**config.mk**
```make
export PLATFORM = asap7
export DESIGN_NAME = scalar_fetch_seq
export DESIGN_NICKNAME = d
export VERILOG_FILES = /design/src/rtl/scalar_fetch_seq.sv
export SDC_FILE = /design/constraint.sdc
export NUM_CORES = 1
export LEC_CHECK = 0
export ABC_AREA = 1
export BUFFER_PORTS_ARGS = -buffer_cell BUFx4_ASAP7_75t_R
export CAP_MARGIN = 10
export CORE_MARGIN = 1.5
export CORE_UTILIZATION = 60
export CORNER = BC
export DETAILED_ROUTE_END_ITERATION = 8
export PLACE_DENSITY_LB_ADDON = 0.05
export REMOVE_ABC_BUFFERS = 1
export SYNTH_ARGS = -nofsm -noshare
export SYNTH_HDL_FRONTEND = slang
export SYNTH_SLANG_ARGS = --single-unit
```
**constraint.sdc**
```tcl
# times in ps, capacitances in fF
create_clock -name clock -period 580 [get_ports clock]
set_input_delay 58 -clock clock [delete_from_list [all_inputs] [get_ports clock]]
set_output_delay 58 -clock clock [all_outputs]
set_load 1 [all_outputs]
```
**src/rtl/scalar_fetch_seq.sv**
```systemverilog
// Program sequencer feeding the scalar fetch stage: owns the PC, issues
// instruction-memory reads and flags returning instructions one cycle later.
module scalar_fetch_seq #(
  parameter int ADDR_W = 10,
  parameter int CNT_W  = 16
) (
  input  logic              clock,
  input  logic              reset,
  input  logic              I_Start,
  input  logic [ADDR_W-1:0] I_Start_PC,
  input  logic [ADDR_W-1:0] I_End_PC,
  input  logic              I_Stall,
  input  logic              I_Br_Taken,
  input  logic [ADDR_W-1:0] I_Br_Target,
  input  logic              I_Abort,
  output logic              O_IMem_Re,
  output logic [ADDR_W-1:0] O_IMem_Addr,
  output logic              O_Fetch_Req,
  output logic [ADDR_W-1:0] O_Fetch_PC,
  output logic              O_Term,
  output logic              O_Busy,
  output logic [CNT_W-1:0]  O_Instr_Cnt
);

  // state  | meaning
  // IDLE   | no program; waiting for I_Start
  // RUN    | issuing reads from PC
  // DRAIN  | last read returning; a branch here resumes the program
  // TERM   | one-cycle termination pulse
  typedef enum logic [1:0] {S_IDLE, S_RUN, S_DRAIN, S_TERM} state_t;

  state_t              state_q, state_d;
  logic [ADDR_W-1:0]   pc_q, pc_d;
  logic [ADDR_W-1:0]   end_q, end_d;
  logic                r_valid_q, r_valid_d;
  logic [ADDR_W-1:0]   r_pc_q, r_pc_d;
  logic [CNT_W-1:0]    cnt_q, cnt_d;
  logic                issue;

  always_ff @(posedge clock) begin
    if (reset) begin
      state_q   <= S_IDLE;
      pc_q      <= '0;
      end_q     <= '0;
      r_valid_q <= 1'b0;
      r_pc_q    <= '0;
      cnt_q     <= '0;
    end else begin
      state_q   <= state_d;
      pc_q      <= pc_d;
      end_q     <= end_d;
      r_valid_q <= r_valid_d;
      r_pc_q    <= r_pc_d;
      cnt_q     <= cnt_d;
    end
  end

  always_comb begin
    state_d = state_q;
    pc_d    = pc_q;
    end_d   = end_q;
    issue   = 1'b0;
    case (state_q)
      S_IDLE: begin
        if (I_Start) begin
          pc_d    = I_Start_PC;
          end_d   = I_End_PC;
          state_d = S_RUN;
        end
      end
      S_RUN: begin
        if (I_Abort) begin
          state_d = S_IDLE;
        end else if (I_Br_Taken) begin
          pc_d = I_Br_Target;
        end else if (!I_Stall) begin
          issue = 1'b1;
          if (pc_q == end_q) state_d = S_DRAIN;
          else               pc_d    = pc_q + 1'b1;
        end
      end
      S_DRAIN: begin
        if (I_Abort) begin
          state_d = S_IDLE;
        end else if (I_Br_Taken) begin
          pc_d    = I_Br_Target;
          state_d = S_RUN;
        end else begin
          state_d = S_TERM;
        end
      end
      S_TERM:  state_d = S_IDLE;
      default: state_d = S_IDLE;
    endcase
  end

  // Fixed one-cycle memory latency: the flag simply trails the issue.
  always_comb begin
    r_valid_d = issue;
    r_pc_d    = issue ? pc_q : r_pc_q;
    cnt_d     = cnt_q;
    if (state_q == S_IDLE && I_Start) cnt_d = '0;
    else if (r_valid_q && cnt_q != '1) cnt_d = cnt_q + 1'b1;
  end

  assign O_IMem_Re   = issue;
  assign O_IMem_Addr = pc_q;
  assign O_Fetch_Req = r_valid_q;
  assign O_Fetch_PC  = r_pc_q;
  assign O_Term      = (state_q == S_TERM);
  assign O_Busy      = (state_q != S_IDLE);
  assign O_Instr_Cnt = cnt_q;

endmodule

```
Word level (Yosys, flattened, before mapping)
Cells that the tools add are included.
- bits of input ports: 36
- flip-flop bits (word level): 49
- output and inout port bits: 40
- logic and storage cells: 51
- equality and inequality tests: 14
- reductions and logical operators: 9
- multiplexer cells: 20
- $add $sub $neg: 2
- operator list (cell ; count):
    2-to-1 mux 10 bit ; 7
    case mux 10 bit (3 select lines) ; 1
    adder 16 x 1 -> 16 bit, second input constant ; 1
    != test 16 bit, second input constant ; 1
    != test 3 bit, second input constant ; 5
    2-to-1 mux 2 bit ; 7
    adder 10 x 1 -> 10 bit, second input constant ; 1
    equality test 10 bit ; 1
    != test 2 bit, second input constant ; 4
    case mux 2 bit (4 select lines) ; 1
    AND reduction 7 bit ; 1
    equality test 2 bit, second input constant ; 2
    2-to-1 mux 1 bit ; 4
    AND reduction 4 bit ; 1
    nonzero test 3 bit ; 1
    equality test 2 x 1 -> 1 bit, second input constant ; 1
    logical AND 1 bit ; 2
    zero test 2 bit ; 1
    AND reduction 2 bit ; 1
    nonzero test 2 bit ; 1
    OR reduction 2 bit ; 1

Logic depth before layout (Yosys ltp)
Gate-level depths: netlist (run 1).
- depth after elaboration: 6
- depth in mapped cells: 10

Least setup slack after synthesis (run 1)
OpenSTA, ideal clock, no wires.
- kind: input -> register
- from: input I_Br_Taken
- to: register pc_q[6] (netlist: O_IMem_Addr[6])
- cell stages on the path: 7
- buffers on the path: 1
- slack: 366.4 ps
- arrival: 198.2 ps
- cells stage by stage: BUFx3 INVx1 AND3x1 INVx1 OAI21x1 NOR2x1 NOR2x1
- word-level cells in the longest chain between the ends: 3
- elaborated cells between the ends (all ways): 7
- classes of those cells: eq/ne (3); mux (3); reduce/logical (1)
- RTL lines (element ; RTL line ; source):
    start: declaration ; 13 ; input logic I_Br_Taken,
    2-to-1 mux 10 bit ; 74 ; end else if (I_Br_Taken) begin
    2-to-1 mux 10 bit ; 72 ; if (I_Abort) begin
    case mux 10 bit (3 select lines) ; 63 ; case (state_q)
    end signal: assignment ; 50 ; pc_q <= pc_d;
    end: declaration ; 33 ; logic [ADDR_W-1:0] pc_q, pc_d;
Parallel ways exist; a longest one is shown, timed or not. The select of a mux whose other input is x is not followed.
A chain may end at the register's enable or synchronous reset.

Worst setup path after layout (run 1)
- from: register state_q[0]
- to: output O_IMem_Re
- word-level cells in the longest chain between the ends: 2
- RTL lines (element ; RTL line ; source):
    start: declaration ; 32 ; state_t state_q, state_d;
    start signal: assignment ; 49 ; state_q <= state_d;
    equality test 2 x 1 -> 1 bit ; 63 ;
    2-to-1 mux 1 bit ; 63 ;
    end: declaration ; 16 ; output logic O_IMem_Re,
Every way passes these cells.

==> impl_metrics.py, run 1 <==
metrics = {
    "global_route": {
        "grt.total_usage": 0.07642,
        "grt_overflow_total": 0,
        "grt_pass1_vias": 3290,
        "grt_max_degree": 23,
        "grt_pass1_wl_um": 1489,
    },
    "synth": {
        "synth_warnings": 1,
        "synth_comb_area_leader": "simple AND/OR/NAND/NOR gates",
        "synth-seq-cells": 49,
        "ys.flop_type": "DFFHQNx1",
        "async_reset_ff_frac": 0,
        "ys_top_cells_by_count": "57 x INVx1, 50 x NOR2x1, 49 x DFFHQNx1",
        "syn_avg_cell_area_um2": 0.1221,
        "ys_seq_area_frac": 0.2954,
        "yosys.area.top_type": "DFFHQNx1",
        "synth_area_um2": 48.36,
        "synth_xor_area_frac": 0.08291,
        "synth_cell_types": 32,
        "synth.most_common_cell": "INVx1",
        "synth_adder_area_share": 0,
        "synth-simple-area-share": 0.2707,
        "postSynthCellCount": 396,
        "synth_top_area_frac": 0.2954,
        "synth-compound-area-share": 0.2620,
        "yosys-top-cells-area": "DFFHQNx1 30%, NOR2x1 9.0%, NAND2x1 7.8%",
    },
    "clocking": {
        "htreeDepth": 2,
        "cts-hold-fix-buffers": 0,
        "cts_buffers": 5,
        "clock_sinks": 49,
        "cts_tree": "built",
        "cts_resized": 0,
        "cts_buffer_depth": 2,
        "cts_setup_buffers": 0,
        "clk_latency_ps": 43,
        "cts_root_buf": "BUFx2",
        "clkTransAtPathRegs_ps": 35,
    },
    "power_and_ir_drop": {
        "p_sw_frac": 0.3462,
        "internal-power_uw": 218.1,
        "p_comb_frac": 0.360,
        "p_clk_frac": 0.180,
        "p_per_area_nw_per_um2": 5862,
        "seq_power_share": 0.460,
        "p_total_uw": 333.7,
        "p_leak_nw": 34.97,
        "p_sw_uw": 115.5,
        "ir_drop_mv": 2.071,
    },
    "sta": {
        "period_share": 0.5750,
        "max_slew_margin": 0.5129,
        "period_minus_slack_ps": 333.5,
        "tightest_slew_ps": 155.9,
        "fin_tns_setup_ps": 0,
        "timing.fmax_ghz": 2.998,
        "setup_violations": 0,
        "rsz0062_at_grt": "false",
        "layout_setup_ws_ps": 246.5,
        "skew_ps": 5.229,
        "finalMaxSlewViolations": 0,
        "worst_hold_slack_ps": 31.62,
        "hold_viol": 0,
    },
    "critical_path": {
        "worstPathRequired_ps": 522,
        "critical_path.most_common_cell": "AND3x1",
        "worst_setup_path_end_kind": "output pin",
        "path_max_fanout": 22,
        "crit_type": "flop to output pin",
        "rr_startpoint": "O_Instr_Cnt[0]",
        "ff2ff_setup_slack_ps": 329,
        "critPathArrivalTime_ps": 276,
        "critPathLaunchType": "flop",
        "crit_chain": "INVx1 > AND3x1 > AND3x1 > BUFx4",
        "slowest_delay_ps": 68,
        "cp_slowest_cell": "AND3x1",
        "crit_start": "state_q[0]",
    },
    "final_layout": {
        "fin_nets": 495,
        "drive_gt1_frac": 0.3457,
        "final_util": 0.7349,
        "syn_to_final_growth_pct": 17.70,
        "antenna_cells": 0,
    },
    "route": {
        "postRouteAntennaNets": 0,
        "via_count": 3390,
        "drc_errors": 0,
        "wl_per_cell_um": 1.727,
        "firstDrtPassIters": 2,
        "vias_per_cell": 6.469,
        "wl_um": 905,
        "drt_iter0_markers": 68,
    },
    "run_status": {
        "outcome": "complete, no violations",
    },
    "worst_hold_path": {
        "min_from": "I_End_PC[3]",
        "hp-class": "primary input to flop",
    },
    "die": {
        "die_area_um2": 143.4,
        "initial_core_util": 0.6244,
        "coreArea_um2": 77.45,
        "die_h_um": 11.98,
        "die_w_um": 11.98,
        "rows": 32,
        "pin_count": 76,
    },
    "placed_design": {
        "detailedPlace.worstSlack_ps": 271.3,
        "place_congestion": 0.5432,
        "hpwlAfterDp_um": 758.3,
        "port_buffers": 75,
    },
    "flow_run": {
        "cap_violations": 0,
    },
}
placed cells by master (no fill, tap or decap), types with 15 or more instances in the layout:
master	netlist	routed
DFFHQNx1	49	49
BUFx4	0	75
NAND2x1	43	43
AOI21x1	30	30
OAI21x1	27	27
INVx1	57	57
AO21x1	15	15
NOR2x1	50	50
OA21x2	17	17
XOR2x2	15	15
registers in the layout, summed over array words and instances (netlist names):
| name | cells |
|---|---|
| O_Fetch_PC | 10 |
| O_Fetch_Req | 1 |
| O_IMem_Addr | 10 |
| O_Instr_Cnt | 16 |
| end_q | 10 |
| state_q | 2 |
per-layer routing:
metal	wire (µm)	part of all wire	track usage	vias to the layer above
M7	0	0	0	-
M2	361	0.40	0.1678	1815
M4	54	0.060	0.02054	53
M5	44	0.049	0.02667	0
M3	444	0.49	0.1556	131
M1	-	-	-	1391
M6	0	0	0	0
critical path, delay by kind of cell (launching register included):
kind | cells | cell delay (ps)
flops | 1 | 64
buf+inv | 2 | 64
simple gates | 2 | 95
layout make-up:
| class | instances | area (µm²) |
|---|---|---|
| multi-input combinational | 267 | 29.77 |
| fill | 449 | 20.53 |
| sequential | 49 | 14.29 |
| timing repair buffer | 75 | 7.655 |
| inverter | 61 | 2.726 |
| tap | 64 | 1.866 |
| clock buffer | 6 | 0.4374 |
| clock inverter | 2 | 0.1750 |
through the flow:
stage,area (µm²),cells
finish,56.92,524
global route,56.92,524
CTS,56.92,524
detailed placement,56.31,516
global placement,56.31,516
floorplan,46.79,377
kinds of logic (layout without fill, tap and decap cells):
| group | Yosys count | count (layout) |
|---|---|---|
| flops | 49 | 49 |
| compound gates | 112 | 112 |
| buf+inv | 80 | 144 |
| simple gates | 130 | 130 |
| xor+xnor | 25 | 25 |
power groups by stage:
stage,registers [mW],logic [mW],clock network (mW)
2_1_floorplan,0.156,0.0931,0
3_3_place_gp,0.158,0.119,0
3_5_place_dp,0.158,0.120,0
4_1_cts,0.153,0.121,0.0604
5_1_grt,0.154,0.125,0.0640
6_report,0.153,0.120,0.0602
path summary, 6_finish.rpt:
| path | cells after the start | to |
|---|---|---|
| max | 4 | O_IMem_Re |
| min | 2 | end_q[3] |
| max reg2reg | 8 | O_Instr_Cnt[1] |
| min reg2reg | 1 | O_Instr_Cnt[12] |
(Power assumes the default switching activity.)
==> inputs of run 2 (changes only) <==
CORE_UTILIZATION = 51   (was 60)
clock period = 305 ps   (was 580 ps; I/O delays follow)
==> run 2 against run 1 <==
  * Critical path depth unchanged
  * Clock power increased by 94%
  * Total power increased by 91%
  * Global-route usage decreased by 0.63 points
  * Clock skew decreased by 0.87 ps
  * First-iteration DRC count decreased by 16%
  * Wire length increased by 1.8%
  * Highest routed layer unchanged
  * Via count decreased by 1.4%
  * Final cell count increased by 1.7%
  * Sequential share of layout area decreased by 0.20 points
  * Largest power group unchanged
==> impl_metrics.py, run 2 (same netlist as run 1, synthesis figures left out) <==
metrics = {
    "worst_hold_path": {
        "hp-class": "primary input to flop",
    },
    "power_and_ir_drop": {
        "p_leak_nw": 35.20,
        "p_sw_uw": 217.1,
        "p_clk_frac": 0.184,
        "p_comb_frac": 0.358,
        "ir_drop_mv": 3.441,
        "seq_power_share": 0.459,
        "p_sw_frac": 0.3412,
        "internal-power_uw": 419.2,
        "p_per_area_nw_per_um2": 11090,
    },
    "global_route": {
        "grt_max_degree": 21,
        "grt.total_usage": 0.07014,
        "grt_overflow_total": 0,
        "grt_pass1_vias": 3214,
        "grt_pass1_wl_um": 1516,
    },
    "final_layout": {
        "syn_to_final_growth_pct": 18.63,
        "final_common_cell": "BUFx4",
        "mostFrequentLayoutCells": "75 x BUFx4, 57 x INVx1, 50 x NOR2x1",
        "post-route-cell-area_um2": 57.37,
        "drive_gt1_frac": 0.3499,
        "largest_reg_flops": 16,
        "antenna_cells": 0,
        "final_util": 0.6246,
        "nFillCells": 536,
        "fin_nets": 498,
    },
    "critical_path": {
        "cp_slowest_cell": "DFFHQNx1",
        "slowest_delay_ps": 63,
        "crit_type": "flop to output pin",
        "worst_setup_path_end_kind": "output pin",
        "critPathLaunchType": "flop",
        "worstPathRequired_ps": 275,
        "path_max_fanout": 14,
        "critical_path.most_common_cell": "AND3x1",
        "crit_chain": "INVx1 > AND3x1 > AND3x1 > BUFx4",
        "critPathArrivalTime_ps": 249,
    },
    "placed_design": {
        "postPlaceCellArea_um2": 56.75,
        "place_congestion": 0.5199,
        "hpwlAfterDp_um": 764.2,
        "port_buffers": 75,
    },
    "sta": {
        "tightest_slew_ps": 122.3,
        "period_minus_slack_ps": 279.0,
        "setup_violations": 0,
        "finalMaxSlewViolations": 0,
        "skew_ps": 4.359,
        "period_share": 0.9148,
        "max_slew_margin": 0.6179,
        "rsz0062_at_grt": "false",
        "timing.fmax_ghz": 3.584,
        "worst_hold_slack_ps": 4.362,
        "hold_viol": 0,
        "fin_tns_setup_ps": 0,
    },
    "die": {
        "die_w_um": 12.74,
        "initial_core_util": 0.5265,
        "pin_count": 76,
        "rows": 35,
        "coreArea_um2": 91.85,
        "die_area_um2": 162.2,
        "die_h_um": 12.74,
    },
    "route": {
        "routed-wl-m4_um": 63,
        "via_count": 3342,
        "vias_per_cell": 6.270,
        "wl_per_cell_um": 1.728,
        "drt_iter0_markers": 57,
        "dr_wl_m3_um": 422,
        "drc_errors": 0,
        "firstDrtPassIters": 3,
        "postRouteAntennaNets": 0,
        "m2_length_um": 400,
        "wl_um": 921,
    },
    "clocking": {
        "htreeDepth": 2,
        "clk_latency_ps": 43,
        "cts_resized": 0,
        "cts_buffers": 5,
        "clkTransAtPathRegs_ps": 34,
        "cts-hold-fix-buffers": 0,
        "clock_sinks": 49,
        "cts_setup_buffers": 0,
        "cts_buffer_depth": 2,
        "cts_tree": "built",
        "cts_root_buf": "BUFx2",
    },
    "flow_run": {
        "cap_violations": 0,
    },
    "run_status": {
        "outcome": "complete, no violations",
    },
}
[run 2: final cells by class]
| type | instances | area [µm²] | share of cell area |
|---|---|---|---|
| multi-input cells | 267 | 29.77 | 0.5189 |
| flip-flops and latches | 49 | 14.29 | 0.2490 |
| clock buffers | 7 | 0.5540 | 0.009657 |
| repair buffers | 78 | 7.917 | 0.1380 |
| well taps | 70 | 2.041 | 0.03558 |
| inverters | 61 | 2.726 | 0.04752 |
| clock inverters | 1 | 0.07290 | 0.001271 |
[run 2: power by group through the flow]
stage	clock, mW	combinational (mW)	sequential, mW
2_1_floorplan	0	0.177	0.297
3_3_place_gp	0	0.227	0.302
3_5_place_dp	0	0.229	0.302
4_1_cts	0.118	0.229	0.293
5_1_grt	0.125	0.238	0.294
6_report	0.117	0.228	0.292
[run 2: worst paths after layout]
| path | endpoint | depth (start not counted) | from | slack, ps |
|---|---|---|---|---|
| min | end_q[0] | 2 | I_End_PC[0] | 4 |
| max reg2reg | O_Instr_Cnt[8] | 8 | O_Instr_Cnt[0] | 60 |
| min reg2reg | O_Instr_Cnt[12] | 1 | O_Instr_Cnt[12] | 41 |
| max | O_IMem_Re | 4 | state_q[0] | 26 |
[run 2: critical path: cells and delay by family (launching register included)]
kind	cells	cell delay [ps]
DFF	1	63
buffers and inverters	2	59
and+or+nand+nor	2	78
[run 2: stage by stage]
| step | total power [mW] | setup slack [ps] | instances |
|---|---|---|---|
| floorplan | 0.4738 | 77.28 | 377 |
| global route | 0.6567 | 16.09 | 533 |
| finish | 0.6364 | 25.98 | 533 |
| global placement | 0.5284 | 66.23 | 525 |
| detailed placement | 0.5306 | 61.02 | 525 |
| CTS | 0.6393 | 26.30 | 533 |
[run 2: metal layers]
metal	vias to the layer above	part of all wire	global-route usage
M1	1397	-	-
M2	1748	0.43	0.1636
M3	147	0.46	0.1353
M4	50	0.068	0.02309
M5	0	0.037	0.01975
M6	0	0	0
M7	-	0	0
==> inputs of run 3 (changes only) <==
CORE_UTILIZATION = 52   (was 51)
CTS_BUF_LIST = BUFx4_ASAP7_75t_R   (was default)
==> run 3 against run 2 <==
  * Setup slack better by 7.5 ps
  * Final cell count down 0.19%
  * Utilization up 0.78 points
  * Fmax up 2.7%
  * Largest cell class unchanged
==> impl_metrics.py, run 3 (same netlist as run 1, synthesis figures left out) <==
metrics = {
    "final_layout": {
        "multi_input_area_um2": 29.77,
        "drive_gt1_frac": 0.3485,
        "regArea_um2": 14.29,
        "antenna_cells": 0,
        "nFillCells": 523,
        "mostFrequentLayoutCells": "81 x BUFx4, 57 x INVx1, 50 x NOR2x1",
        "syn_to_final_growth_pct": 18.78,
        "fin_nets": 497,
        "largest_reg_flops": 16,
        "final_common_cell": "BUFx4",
    },
    "critical_path": {
        "critPathArrivalTime_ps": 241,
        "critical_path.most_common_cell": "AND3x1",
        "slowest_delay_ps": 62,
        "cp_slowest_cell": "DFFHQNx1",
        "crit_start": "state_q[0]",
        "crit_chain": "INVx1 > AND3x1 > AND3x1 > BUFx4",
        "endpoint": "O_IMem_Re",
        "critPathBufInv": 2,
        "r2r_end": "O_Instr_Cnt[11]",
        "ff2ff_setup_slack_ps": 65,
        "worst_setup_path_end_kind": "output pin",
        "crit_type": "flop to output pin",
        "reg2reg_depth": 8,
        "path_max_fanout": 11,
        "cp_top_family": "simple AND/OR/NAND/NOR gates",
        "worstPathRequired_ps": 275,
        "path_depth": 4,
        "critPathLaunchType": "flop",
        "rr_startpoint": "O_Instr_Cnt[0]",
    },
    "sta": {
        "timing.fmax_ghz": 3.682,
        "period_share": 0.8904,
        "finalMaxSlewViolations": 0,
        "setup_violations": 0,
        "tightest_slew_ps": 155.4,
        "fin_tns_setup_ps": 0,
        "skew_ps": 3.338,
        "rsz0062_at_grt": "false",
        "worst_hold_slack_ps": 3.575,
        "hold_viol": 0,
        "period_minus_slack_ps": 271.6,
        "max_slew_margin": 0.5143,
    },
    "power_and_ir_drop": {
        "p_clk_frac": 0.208,
        "p_per_area_nw_per_um2": 11410,
        "p_leak_nw": 35.33,
        "internal-power_uw": 434.3,
        "seq_power_share": 0.444,
        "p_sw_uw": 220.9,
        "p_sw_frac": 0.3371,
        "ir_drop_mv": 3.042,
        "p_comb_frac": 0.348,
    },
    "clocking": {
        "cts_setup_buffers": 0,
        "clkTransAtPathRegs_ps": 23,
        "cts_resized": 0,
        "clock_sinks": 49,
        "htreeDepth": 2,
        "cts-hold-fix-buffers": 0,
        "cts_buffer_depth": 2,
        "cts_tree": "built",
        "cts_root_buf": "BUFx4",
        "cts_buffers": 5,
        "clk_latency_ps": 45,
    },
    "global_route": {
        "grt_max_degree": 23,
        "grt.total_usage": 0.07108,
        "grt_overflow_total": 0,
        "grt_pass1_wl_um": 1516,
        "grt_pass1_vias": 3157,
    },
    "placed_design": {
        "place_congestion": 0.5165,
        "hpwlAfterDp_um": 757.1,
        "port_buffers": 75,
    },
    "die": {
        "initial_core_util": 0.5324,
        "die_area_um2": 159.8,
        "coreArea_um2": 90.83,
        "rows": 35,
        "pin_count": 76,
        "die_w_um": 12.64,
        "die_h_um": 12.64,
    },
    "route": {
        "via_count": 3306,
        "vias_per_cell": 6.214,
        "wl_um": 916,
        "wl_per_cell_um": 1.722,
        "firstDrtPassIters": 2,
        "drc_errors": 0,
        "drt_iter0_markers": 31,
        "postRouteAntennaNets": 0,
    },
    "run_status": {
        "outcome": "complete, no violations",
    },
    "flow_run": {
        "cap_violations": 0,
    },
    "worst_hold_path": {
        "hp-class": "primary input to flop",
    },
}
## run 3: final cells by class
type                    count  area share
multi-input cells         267      0.5183
clock buffers               6     0.01066
well taps                  70     0.03553
repair buffers             77      0.1363
clock inverters             2    0.003046
flip-flops and latches     49      0.2487
inverters                  61     0.04746
## run 3: metal layers
layer,vias to the layer above,GRT usage,routed length [µm]
M7,-,0,0
M6,0,0,0
M5,0,0.02198,38
M4,41,0.03193,76
M3,133,0.1403,441
M2,1737,0.1526,360
M1,1395,-,-
## run 3: per-stage QoR
step                      area [µm²]  worst slack (ps)    util  power, mW  std cells
after floorplan                46.79             77.28       -     0.4738        377
after global placement         56.66             63.40  0.6238     0.5289        524
after detailed placement       56.66             63.01  0.6238     0.5309        524
after CTS                      57.45             34.94  0.6324     0.6593        532
after global routing           57.45             24.18  0.6324     0.6767        532
final                          57.45             33.44  0.6324     0.6552        532
## run 3: worst min path at each step
stage	start	end	slack [ps]	cells after the start
after floorplan	reset	state_q[0]	25	1
after CTS	I_End_PC[4]	end_q[4]	4	2
after global placement	O_Instr_Cnt[15]	O_Instr_Cnt[15]	39	1
final	I_End_PC[6]	end_q[6]	4	2
after detailed placement	O_Instr_Cnt[15]	O_Instr_Cnt[15]	40	1
after global routing	I_End_PC[2]	end_q[2]	2	2
## run 3: power groups by stage
stage                     clock (mW)  sequential [mW]  combinational, mW
final                          0.136            0.291              0.228
after global routing           0.145            0.293              0.239
after CTS                      0.138            0.292              0.230
after detailed placement           0            0.302              0.229
after global placement             0            0.301              0.228
after floorplan                    0            0.297              0.177
